## config.mk

```make
export PLATFORM = ihp-sg13g2
export DESIGN_NAME = mem_port_arbiter
export DESIGN_NICKNAME = d
export VERILOG_FILES = /design/src/rtl/mem_port_arbiter.sv
export SDC_FILE = /design/constraint.sdc
export NUM_CORES = 1
export LEC_CHECK = 0
export ABC_CLOCK_PERIOD_IN_PS = 1000
export BUFFER_PORTS_ARGS = -buffer_cell sg13g2_buf_2
export CORE_MARGIN = 22
export CORE_UTILIZATION = 42
export DETAILED_ROUTE_END_ITERATION = 10
export PLACE_DENSITY = 0.82
export SETUP_SLACK_MARGIN = 0.05
export SKIP_LAST_GASP = 1
export SYNTH_ARGS = -nofsm -noshare
export SYNTH_HDL_FRONTEND = slang
export SYNTH_SLANG_ARGS = --single-unit
```

## constraint.sdc

```tcl
create_clock -name i_clk -period 1 [get_ports i_clk]
set_input_delay 0.1 -clock i_clk [delete_from_list [all_inputs] [get_ports i_clk]]
set_output_delay 0.1 -clock i_clk [all_outputs]
set_load 0.01 [all_outputs]
```

## src/rtl/mem_port_arbiter.sv

```systemverilog
// Shares one memory port between instruction fetch (IF) and load/store (DM).
// At most one transaction in flight; DM has priority, bounded by a starvation counter.
module mem_port_arbiter #(
  parameter int ADDR_W       = 32,
  parameter int DATA_W       = 32,
  parameter int STARVE_LIMIT = 4
) (
  input  logic                i_clk,
  input  logic                i_rst,
  input  logic                i_if_req,
  input  logic [ADDR_W-1:0]   i_if_addr,
  output logic                o_if_gnt,
  output logic                o_if_rvalid,
  output logic [DATA_W-1:0]   o_if_rdata,
  input  logic                i_dm_req,
  input  logic                i_dm_we,
  input  logic [ADDR_W-1:0]   i_dm_addr,
  input  logic [DATA_W-1:0]   i_dm_wdata,
  input  logic [DATA_W/8-1:0] i_dm_mask,
  output logic                o_dm_gnt,
  output logic                o_dm_rvalid,
  output logic [DATA_W-1:0]   o_dm_rdata,
  output logic                o_mem_req,
  output logic                o_mem_we,
  output logic [ADDR_W-1:0]   o_mem_addr,
  output logic [DATA_W-1:0]   o_mem_wdata,
  output logic [DATA_W/8-1:0] o_mem_mask,
  input  logic                i_mem_gnt,
  input  logic                i_mem_rvalid,
  input  logic [DATA_W-1:0]   i_mem_rdata,
  input  logic                i_halt,
  output logic                o_busy,
  output logic                o_halted,
  output logic                o_err
);

  localparam logic [3:0] LIMIT = 4'(STARVE_LIMIT);

  typedef enum logic [1:0] {IDLE, REQ, RSP} state_t;

  state_t     state, state_next;
  logic       owner_dm;
  logic [3:0] starve_cnt;
  logic       halt_pend;
  logic       halted_q;
  logic       err_q;
  logic       if_forced;
  logic       pick_dm;
  logic       pick_if;
  logic       stray;
  logic       gnt_ok;
  logic       rsp_ok;
  logic       halt_cond;

  always_ff @(posedge i_clk) begin
    if (i_rst) state <= IDLE;
    else       state <= state_next;
  end

  // Memory handshake: o_mem_req is held with its fields until i_mem_gnt;
  // exactly one i_mem_rvalid follows each grant (possibly in the grant cycle).
  always_comb begin
    state_next = state;
    pick_dm    = 1'b0;
    pick_if    = 1'b0;
    stray      = 1'b0;
    if_forced  = i_if_req && !halt_pend && (starve_cnt == LIMIT);
    case (state)
      IDLE: begin
        if (i_dm_req && !if_forced) begin
          pick_dm    = 1'b1;
          state_next = REQ;
        end else if (i_if_req && !halt_pend) begin
          pick_if    = 1'b1;
          state_next = REQ;
        end
        stray = i_mem_rvalid || i_mem_gnt;
      end
      REQ: begin
        if (i_mem_gnt) state_next = i_mem_rvalid ? IDLE : RSP;
        else           stray      = i_mem_rvalid;
      end
      RSP: begin
        if (i_mem_rvalid) state_next = IDLE;
        stray = i_mem_gnt;
      end
      default: state_next = IDLE;
    endcase
  end

  assign gnt_ok    = (state == REQ) && i_mem_gnt;
  assign rsp_ok    = ((state == RSP) || gnt_ok) && i_mem_rvalid;
  assign halt_cond = halt_pend && (state == IDLE) && !i_dm_req;

  always_ff @(posedge i_clk) begin
    if (i_rst) begin
      owner_dm    <= 1'b0;
      starve_cnt  <= '0;
      halt_pend   <= 1'b0;
      halted_q    <= 1'b0;
      err_q       <= 1'b0;
      o_mem_req   <= 1'b0;
      o_mem_we    <= 1'b0;
      o_mem_addr  <= '0;
      o_mem_wdata <= '0;
      o_mem_mask  <= '0;
    end else begin
      if (i_halt)    halt_pend <= 1'b1;
      if (halt_cond) halted_q  <= 1'b1;
      if (stray)     err_q     <= 1'b1;
      if (pick_dm) begin
        owner_dm    <= 1'b1;
        o_mem_req   <= 1'b1;
        o_mem_we    <= i_dm_we;
        o_mem_addr  <= i_dm_addr;
        o_mem_wdata <= i_dm_wdata;
        o_mem_mask  <= i_dm_we ? i_dm_mask : '1;
        if (!i_if_req)                starve_cnt <= '0;
        else if (starve_cnt != LIMIT) starve_cnt <= starve_cnt + 4'd1;
      end else if (pick_if) begin
        owner_dm    <= 1'b0;
        o_mem_req   <= 1'b1;
        o_mem_we    <= 1'b0;
        o_mem_addr  <= i_if_addr;
        o_mem_wdata <= '0;
        o_mem_mask  <= '1;
        starve_cnt  <= '0;
      end else if (gnt_ok) begin
        o_mem_req <= 1'b0;
      end
    end
  end

  assign o_if_gnt    = gnt_ok && !owner_dm;
  assign o_dm_gnt    = gnt_ok && owner_dm;
  assign o_if_rvalid = rsp_ok && !owner_dm;
  assign o_dm_rvalid = rsp_ok && owner_dm;
  assign o_if_rdata  = o_if_rvalid ? i_mem_rdata : '0;
  assign o_dm_rdata  = o_dm_rvalid ? i_mem_rdata : '0;
  assign o_busy      = (state != IDLE);
  assign o_halted    = halted_q || halt_cond;
  assign o_err       = err_q;

endmodule
```

==> impl_metrics.csv, run 1 <==
group,metric,value,unit
finish,drive_above_1_share,42.1,%
sta,fin_ws,-379,ps
sta,tightestPinTransition,182,ps
logic_synthesis,synthXorXnorAreaFrac,0,%
logic_synthesis,ys_seq_area_share,48.1,%
power_and_ir_drop,p_sw_share,19.1,%
logic_synthesis,synth_comb_area_leader,"compound AO/OA/AOI/OAI gates",
power_and_ir_drop,pwr-share-clk,35.5,%
floorplan,dieArea,0.0336,mm^2
job,maxCapViolCount,0,
logic_synthesis,synth_cell_types,28,
global_routing,globalRouteTotalUtil,9.89,%
logic_synthesis,synthMuxAreaShare,7.12,%
worst_hold_path,hp-class,"in2reg",
finish,fillCellCount,835,
global_routing,grt_max_degree,17,
logic_synthesis,synth_seq_cells,80,
finish,area_delta_synth_final,68.2,%
clocking,cts_buffers,17,
power_and_ir_drop,internal_power,8.24,mW
finish,design_area,0.0137,mm^2
floorplan,rows,36,
sta,report.final.slew_viol_count,0,
clocking,clk_pin_slew,30,ps
global_routing,grt_pass1_vias,4791,
sta,setup_viol,143,
critical_path,regToRegEndpoint,"o_mem_addr[11]$_SDFFE_PP0P_",
clocking,htreeDepth,4,
worst_hold_path,min_from,"i_dm_wdata[1]",
drt,drt_iter0_drc,218,
critical_path,reg2regPathDepth,8,
critical_path,cp.arrival,1280,ps
logic_synthesis,ys_warn_count,1,
drt,postRouteAntennaNets,0,
critical_path,r2r_start,"state[1]$_SDFFE_PP0P_",
clocking,cts-root-buf,"buf_8",
placed_design,placed_area,0.0115,mm^2
sta,finalCritPeriodShare,138,%
status,violations,"fanout limit, setup timing",
logic_synthesis,synth-compound-area-share,16.6,%
floorplan,ioPinCount,281,
critical_path,cp_slowest_cell,"dfrbpq_2",
critical_path,startpoint_type,"flip-flop",
placed_design,io_buffers,280,
power_and_ir_drop,ir_drop,20.2,mV
power_and_ir_drop,seqPwrFrac,46.7,%
finish,stdcell_count,969,
logic_synthesis,yosys.area_share.simple,14.1,%
sta,final-hold-violation-count,0,
clocking,cts.sinks,80,
critical_path,required,900,ps
drt,postRouteWirelength,25500,um
power_and_ir_drop,power_frac_comb,17.8,%
finish,num_antenna_cells,0,
sta,max_slew_margin,92.7,%
power_and_ir_drop,powerDensity,742,mW/mm^2
status,outcome,"finished, violations left",
clocking,cts_tree,"built",
sta,drv_fanout,1,
floorplan,core_area,0.0189,mm^2
drt,vias,4734,
critical_path,path_max_fanout,8,
floorplan,initial_core_util,43.1,%
critical_path,r2r_slack,-170,ps
sta,min_period,1380,ps
global_routing,gr-total-overflow,0,
worst_hold_path,hold_path_depth,3,
floorplan,die_x,183,um
logic_synthesis,synth_area,0.00816,mm^2
placed_design,dpl.cell_count,882,
critical_path,critPathKind,"reg2out",
global_routing,antenna_found_initial,0,
clocking,insertion_delay,290,ps
critical_path,crit_chain,"nand3b_1 > o21ai_1 > and2_1 > and2_2 > buf_2 > and2_1 > buf_2",
drt,drc,0,
floorplan,die_h,183,um
critical_path,cp-end-kind,"output port",
sta,hold_ws,19.1,ps
logic_synthesis,avgSynthCellArea,16.9,um^2
worst_hold_path,min_to,"o_mem_wdata[1]$_SDFFE_PP0P_",
sta,max_freq,0.725,GHz
sta,finalClockSkew,6.77,ps
floorplan,tap_cells,0,
placed_design,gp_congestion,0.597,
critical_path,critPathMaxStageDelay,190,ps
drt,dr.pass1.iters,4,
power_and_ir_drop,switching_power,1.95,mW
clocking,clock_path_buffers,2,
global_routing,grt_first_pass_wirelength,36600,um
drt,viasPerCell,4.89,
logic_synthesis,netlist_instances,482,
sta,rsz0062_at_grt,"yes",
finish,final_nets,1096,
drt,wl_per_cell,26.3,um
placed_design,dp_hpwl,19400,um
power_and_ir_drop,p_leak,473,nW
-- sequential cells by signal (all words and copies together), names as in the netlist --
register     cells
o_mem_req        1
o_mem_wdata     32
owner_dm         1
o_err            1
starve_cnt       4
halt_pend        1
o_mem_we         1
halted_q         1
o_mem_mask       4
state            2
o_mem_addr      32
-- cell usage after synthesis, drive strengths merged --
library cell | n | share of area, %
and2 | 71 | 7.9
or3 | 1 | 0.16
a221oi | 1 | 0.18
a21oi | 44 | 7.1
a21o | 1 | 0.16
dfrbpq | 80 | 48
nor2 | 47 | 4.3
or2 | 2 | 0.22
nand2b | 2 | 0.22
nand3b | 1 | 0.16
nor3 | 1 | 0.11
inv | 74 | 4.9
nand3 | 2 | 0.22
nor2b | 3 | 0.38
tiehi | 1 | 0.089
o21ai | 42 | 4.7
buf | 38 | 9.1
mux2 | 32 | 7.1
nand2 | 5 | 0.44
a22oi | 34 | 4.5
-- power by group through the flow --
stage | clock network [mW] | logic (mW) | registers, mW
after floorplan | 0 | 0.708 | 4.83
after global placement | 0 | 1.42 | 4.78
after detailed placement | 0 | 1.44 | 4.79
after CTS | 3.68 | 1.72 | 4.75
after global routing | 3.81 | 1.95 | 4.77
final | 3.62 | 1.81 | 4.76
-- critical path, delay by kind of cell (launching register included) --
family | cells | cell delay (ps)
and+or+nand+nor | 4 | 530
buffers and inverters | 2 | 210
DFF | 1 | 190
AOI/OAI and AO/OA | 1 | 70
-- cells in the final DEF, fill, tap and decap left out, types with 2 or more instances in the layout --
master and count:
a21oi_1 4, o21ai_1 42, and2_2 3, a21oi_2 40
buf_2 289, dfrbpq_2 2, nand3_1 2, buf_8 33
buf_1 62, nand2b_1 2, a22oi_1 34, inv_1 73
mux2_1 32, buf_16 28, nor2b_1 2, dlygate4sd3_1 29
buf_4 5, nor2_1 42, or2_1 2, nor2_2 5
dfrbpq_1 78, and2_1 68, tiehi 80, nand2_1 4
-- cell type report --
cell class	count	area, um^2	share of cell area (%)
Timing Repair Buffer	414	4810	35.0
Sequential cell	80	3920	28.6
Multi-Input combinational cell	289	3140	22.9
Clock buffer	32	858	6.25
Tie cell	80	581	4.23
Inverter	74	408	2.98
-- worst max-delay path by stage --
| stage | start | endpoint | slack, ps | cells past startpoint |
|---|---|---|---|---|
| 4_1_cts | state[1]$_SDFFE_PP0P_ | o_dm_rdata[19] | -340 | 7 |
| 6_report | state[1]$_SDFFE_PP0P_ | o_dm_rdata[7] | -380 | 7 |
| 5_1_grt | state[1]$_SDFFE_PP0P_ | o_dm_rdata[7] | -490 | 7 |
| 3_3_place_gp | state[0]$_SDFFE_PP0P_ | o_mem_addr[1]$_SDFFE_PP0P_ | -70 | 8 |
| 2_1_floorplan | starve_cnt[0]$_SDFFE_PP0P_ | o_mem_addr[0]$_SDFFE_PP0P_ | -4 | 7 |
| 3_5_place_dp | state[0]$_SDFFE_PP0P_ | o_mem_wdata[20]$_SDFFE_PP0P_ | -100 | 7 |
-- timing repair --
item	CTS	global route
resized for setup	55	24
endpoints found under the hold margin	27	1
endpoints found under the setup margin	142	146
hold buffers	28	1
setup buffers	24	9
pin swaps	55	8
-- kinds of logic after synthesis --
| kind of cell | after synthesis |
|---|---|
| AO/OA/AOI/OAI | 122 |
| AND/OR/NAND/NOR | 135 |
| multiplexers | 32 |
| other | 1 |
| buffers and inverters | 112 |
| flip-flops | 80 |
-- layer usage --
metal	wire length, um	GRT usage (%)	vias to the layer above
Metal1	-	-	2512
Metal2	15300	28.1	2108
Metal3	9130	12.7	114
Metal4	1010	0.685	0
Metal5	0	0	-
-- stage by stage --
step	setup WS [ps]	util [%]	total power [mW]	setup TNS, ps
2_1_floorplan	-4.40	-	5.53	-30.8
3_3_place_gp	-67.8	60.9	6.20	-3040
3_5_place_dp	-99.0	60.9	6.23	-6660
4_1_cts	-338	71.1	10.2	-27630
5_1_grt	-487	72.4	10.5	-42950
6_report	-379	72.4	10.2	-31860
Power figures use the tool's default switching activity.
==> inputs of run 2 (changes only) <==
CELL_PAD_IN_SITES_DETAIL_PLACEMENT = 1   (was not set)
CELL_PAD_IN_SITES_GLOBAL_PLACEMENT = 2   (was not set)
CORE_ASPECT_RATIO = 0.7   (was not set)
CORE_UTILIZATION = 25   (was 42)
==> impl_metrics.csv, run 2 (same netlist as run 1, synthesis figures left out) <==
group,metric,value,unit
finish,layout_common_cells,"buf_2, tiehi, dfrbpq_1, inv_1, buf_1",
worst_hold_path,hp-class,"in2reg",
placed_design,dp_hpwl,22000,um
global_routing,gr-total-overflow,0,
floorplan,dieArea,0.0507,mm^2
power_and_ir_drop,p_sw_share,19.5,%
power_and_ir_drop,powerDensity,743,mW/mm^2
finish,top_regs,"o_mem_addr (32), o_mem_wdata (32)",
drt,vias,4603,
critical_path,required,900,ps
drt,dr.pass1.iters,4,
critical_path,path_max_fanout,7,
power_and_ir_drop,power.total,10.4,mW
floorplan,die_h,195,um
critical_path,critPathMaxStageDelay,190,ps
finish,final_nets,1100,
power_and_ir_drop,internal_power,8.34,mW
critical_path,cp_slowest_cell,"dfrbpq_2",
sta,min_period,1380,ps
drt,wl_per_cell,27.6,um
finish,stdcell_count,973,
global_routing,grt_max_degree,17,
placed_design,dpl.cell_count,878,
critical_path,cp.arrival,1280,ps
clocking,insertion_delay,290,ps
floorplan,ioPinCount,281,
clocking,cts.sinks,80,
floorplan,rows,39,
global_routing,grt_first_pass_wirelength,39700,um
clocking,clock_path_buffers,2,
global_routing,globalRouteTotalUtil,6.87,%
critical_path,cp_common_cell,"and2_1",
critical_path,path_buf_inv,3,
power_and_ir_drop,switching_power,2.02,mW
critical_path,crit_chain,"nand3b_1 > o21ai_1 > and2_1 > and2_2 > buf_8 > buf_16 > and2_1 > buf_2",
status,outcome,"finished, violations left",
clocking,htreeDepth,4,
power_and_ir_drop,ir_drop,15.6,mV
drt,postRouteWirelength,26900,um
sta,max_freq,0.722,GHz
finish,area_delta_synth_final,70.8,%
clocking,clk_pin_slew,30,ps
sta,drv_fanout,1,
sta,tightestPinTransition,196,ps
floorplan,core_area,0.0318,mm^2
clocking,cts_buffers,17,
critical_path,startpoint_type,"flip-flop",
sta,setup_viol,146,
global_routing,grt_pass1_vias,5224,
power_and_ir_drop,seqPwrFrac,46.0,%
sta,max_slew_margin,92.2,%
finish,layout_commonest_cell,"buf_2",
floorplan,die_x,260,um
drt,postRouteAntennaNets,0,
job,maxCapViolCount,0,
placed_design,io_buffers,280,
power_and_ir_drop,pwr-share-clk,35.5,%
global_routing,antenna_found_initial,0,
finish,num_antenna_cells,0,
critical_path,critPathKind,"reg2out",
drt,drc,0,
sta,report.final.slew_viol_count,0,
drt,drt_iter0_drc,109,
placed_design,gp_congestion,0.604,
sta,rsz0062_at_grt,"yes",
power_and_ir_drop,p_leak,1150,nW
critical_path,cp-end-kind,"output port",
drt,viasPerCell,4.73,
sta,finalClockSkew,6.43,ps
clocking,cts-root-buf,"buf_8",
sta,final-hold-violation-count,0,
power_and_ir_drop,power_frac_comb,18.5,%
floorplan,initial_core_util,25.7,%
floorplan,tap_cells,0,
sta,finalCritPeriodShare,138,%
finish,drive_above_1_share,41.5,%
status,violations,"fanout limit, setup timing",
clocking,cts_tree,"built",
sta,fin_ws,-384,ps
critical_path,crit_family,"simple AND/OR/NAND/NOR gates",
[run 2: cell types whose count changed in the layout (fill, tap and decap cells not counted), sizes merged]
cell | before | now
dlygate4sd3 | 29 | 23
buf | 417 | 427
[run 2: timing repair]
action | in CTS | in global routing
gates resized for setup | 47 | 22
pin swaps | 50 | 17
cloned | 0 | 0
endpoints found under the hold margin | 22 | 0
setup endpoints to repair | 136 | 146
setup buffers | 35 | 15
hold buffers | 23 | 0
[run 2: layout make-up]
class / instances / area [um^2]
repair buffers: 418 / 5040
fillers: 2238 / 17800
multi-input cells: 289 / 3120
clock buffers: 32 / 858
inverters: 74 / 405
tie cells: 80 / 581
flip-flops and latches: 80 / 3920
[run 2: through the flow]
stage	hold WS [ps]	setup slack, ps	instance area [um^2]	setup TNS, ps	utilization, %
after floorplan	199	-4.40	8730	-30.8	-
after global placement	266	-74.0	11700	-3300	36.9
after detailed placement	270	-116	11700	-6110	36.9
after CTS	0.777	-372	13700	-28540	43.2
after global routing	5.62	-505	13900	-45000	43.9
final	17.3	-384	13900	-30890	43.9
[run 2: final timing paths]
check,from,end,slack (ps),cells past startpoint
setup / recovery,state[1]$_SDFFE_PP0P_,o_dm_rdata[3],-380,8
hold reg to reg,o_mem_req$_SDFFE_PP0P_,o_mem_req$_SDFFE_PP0P_,300,2
hold / removal,i_dm_wdata[6],o_mem_wdata[6]$_SDFFE_PP0P_,20,3
setup reg to reg,state[0]$_SDFFE_PP0P_,o_mem_addr[10]$_SDFFE_PP0P_,-150,8
[run 2: worst min-delay path, stage by stage]
cell and delay [ps]:
buf_2 60, a22oi_1 70, nor2_1 30
[run 2: per-layer routing]
layer	up-vias	wire length (um)	GRT usage, %
Metal1	2518	-	-
Metal2	2072	15000	17.2
Metal3	13	11800	11.0
Metal4	0	82	0
Metal5	-	0	0
[run 2: power by group through the flow]
| stage | combinational, mW | clock (mW) | sequential [mW] |
|---|---|---|---|
| floorplan | 0.708 | 0 | 4.83 |
| finish | 1.92 | 3.67 | 4.76 |
| global route | 2.09 | 3.90 | 4.78 |
| CTS | 1.86 | 3.80 | 4.76 |
| global placement | 1.54 | 0 | 4.79 |
| detailed placement | 1.55 | 0 | 4.80 |
==> inputs of run 3 (changes only) <==
CTS_BUF_LIST = sg13g2_buf_16   (was not set)
SKIP_CTS_REPAIR_TIMING = 1   (was not set)
==> impl_metrics.csv, run 3 (same netlist as run 1, synthesis figures left out) <==
group,metric,value,unit
status,outcome,"finished, violations left",
status,violations,"fanout limit, setup timing",
finish,num_antenna_cells,0,
power_and_ir_drop,power.total,10.1,mW
finish,drive_above_1_share,42.7,%
clocking,cts-root-buf,"buf_16",
placed_design,dpl.cell_count,878,
placed_design,dp_hpwl,22000,um
floorplan,dieArea,0.0507,mm^2
floorplan,ioPinCount,281,
drt,wl_metal2,14300,um
critical_path,crit_start,"state[1]$_SDFFE_PP0P_",
critical_path,cp_slowest_cell,"dfrbpq_2",
placed_design,gp_congestion,0.604,
critical_path,regToRegEndpoint,"o_mem_addr[3]$_SDFFE_PP0P_",
power_and_ir_drop,powerDensity,768,mW/mm^2
floorplan,die_x,260,um
finish,final_nets,1060,
finish,fillCellCount,2284,
global_routing,globalRouteTotalUtil,6.56,%
critical_path,required,900,ps
drt,vias,4420,
placed_design,io_buffers,280,
clocking,htreeDepth,4,
floorplan,core_area,0.0318,mm^2
drt,wl_per_cell,27.8,um
sta,tightestPinTransition,200,ps
global_routing,grt_pass1_vias,4972,
power_and_ir_drop,ir_drop,14.5,mV
job,maxCapViolCount,0,
critical_path,startpoint_type,"flip-flop",
sta,rsz0062_at_grt,"yes",
sta,max_freq,0.785,GHz
drt,postRouteWirelength,25900,um
sta,finalCritPeriodShare,127,%
clocking,clk_pin_slew,30,ps
drt,dr.pass1.iters,4,
global_routing,grt_max_degree,17,
floorplan,initial_core_util,25.7,%
sta,finalSetupTns,-23120,ps
sta,max_slew_margin,92.0,%
global_routing,gr-total-overflow,0,
critical_path,path_max_fanout,7,
sta,fin_ws,-275,ps
finish,final_core_util,41.3,%
critical_path,r2r_start,"state[0]$_SDFFE_PP0P_",
drt,route.metal4.wl,38,um
floorplan,tap_cells,0,
clocking,cts.sinks,80,
global_routing,antenna_found_initial,0,
clocking,cts_tree,"built",
critical_path,cp.arrival,1170,ps
clocking,clock_path_buffers,2,
floorplan,rows,39,
power_and_ir_drop,p_leak,1190,nW
sta,setup_viol,139,
sta,min_period,1270,ps
critical_path,crit_chain,"nand3b_1 > o21ai_1 > and2_1 > and2_2 > buf_8 > buf_1 > and2_1 > buf_2",
sta,finalClockSkew,6.07,ps
critical_path,reg2regPathDepth,8,
clocking,insertion_delay,210,ps
critical_path,critPathMaxStageDelay,190,ps
finish,area_delta_synth_final,61.0,%
drt,wl_metal3,11700,um
sta,hold_ws,56.3,ps
critical_path,cp-end-kind,"output port",
critical_path,setup.worst_path.end,"o_dm_rdata[11]",
critical_path,r2r_slack,-150,ps
finish,stdcell_count,933,
critical_path,cp_common_cell,"and2_1",
drt,postRouteAntennaNets,0,
global_routing,grt_first_pass_wirelength,37600,um
finish,layout_common_cells,"buf_2, inv_1, tiehi, dfrbpq_1, and2_1",
critical_path,critPathKind,"reg2out",
clocking,cts_buffers,17,
sta,final-hold-violation-count,0,
finish,top_regs,"o_mem_addr (32), o_mem_wdata (32)",
floorplan,die_h,195,um
sta,drv_fanout,1,
finish,layout_commonest_cell,"buf_2",
drt,drt_iter0_drc,111,
worst_hold_path,hp-class,"in2reg",
drt,viasPerCell,4.74,
drt,drc,0,
sta,report.final.slew_viol_count,0,
[run 3: cell count changes in the layout (fill, tap and decap cells not counted)]
cell           previous run  this run
buf_8                    30        29
buf_1                    72        44
buf_2                   287       289
dlygate4sd3_1            23         0
nor2_1                   41        43
nor2_2                    6         4
buf_16                   37        30
inv_1                    73        88
buf_4                     1         3
[run 3: report_power, final]
| part | internal (mW) | switching (mW) |
|---|---|---|
| logic | 0.935 | 0.756 |
| registers | 4.67 | 0.0942 |
| clock network | 2.50 | 1.13 |
[run 3: cell type report]
type,instances,area [um^2],area share (%)
clock buffer,17,771,5.87
clock inverter,15,81.6,0.622
inverter,74,405,3.08
multi-input combinational,289,3120,23.7
sequential,80,3920,29.9
tie,80,581,4.42
timing repair buffer,378,4260,32.4
[run 3: how the worst min path moves through the flow]
stage / from / to / slack (ps) / cells after the start
6_report: i_dm_mask[3] / o_mem_mask[3]$_SDFFE_PP0P_ / 60 / 3
5_1_grt: i_dm_mask[3] / o_mem_mask[3]$_SDFFE_PP0P_ / 60 / 3
4_1_cts: i_dm_mask[3] / o_mem_mask[3]$_SDFFE_PP0P_ / 50 / 3
3_5_place_dp: i_dm_mask[3] / o_mem_mask[3]$_SDFFE_PP0P_ / 270 / 3
3_3_place_gp: i_dm_mask[3] / o_mem_mask[3]$_SDFFE_PP0P_ / 270 / 3
2_1_floorplan: i_dm_mask[0] / o_mem_mask[0]$_SDFFE_PP0P_ / 200 / 2
[run 3: per-stage QoR]
stage | setup slack [ps] | area, um^2
CTS | -335 | 12600
global placement | -74.0 | 11700
detailed placement | -116 | 11700
global route | -370 | 13100
finish | -275 | 13100
floorplan | -4.40 | 8730
[run 3: metal layers]
metal	part of all wire (%)	GRT usage, %	vias up
Metal3	45	10.9	15
Metal5	0	0	-
Metal2	55	15.9	1968
Metal4	0.15	0	0
Metal1	-	-	2437
[run 3: worst max-delay path, delay by kind of cell (launching register included)]
| family | cells | cell delay [ps] |
|---|---|---|
| and+or+nand+nor | 4 | 450 |
| buffers and inverters | 3 | 260 |
| DFF | 1 | 190 |
| AOI/OAI and AO/OA | 1 | 70 |
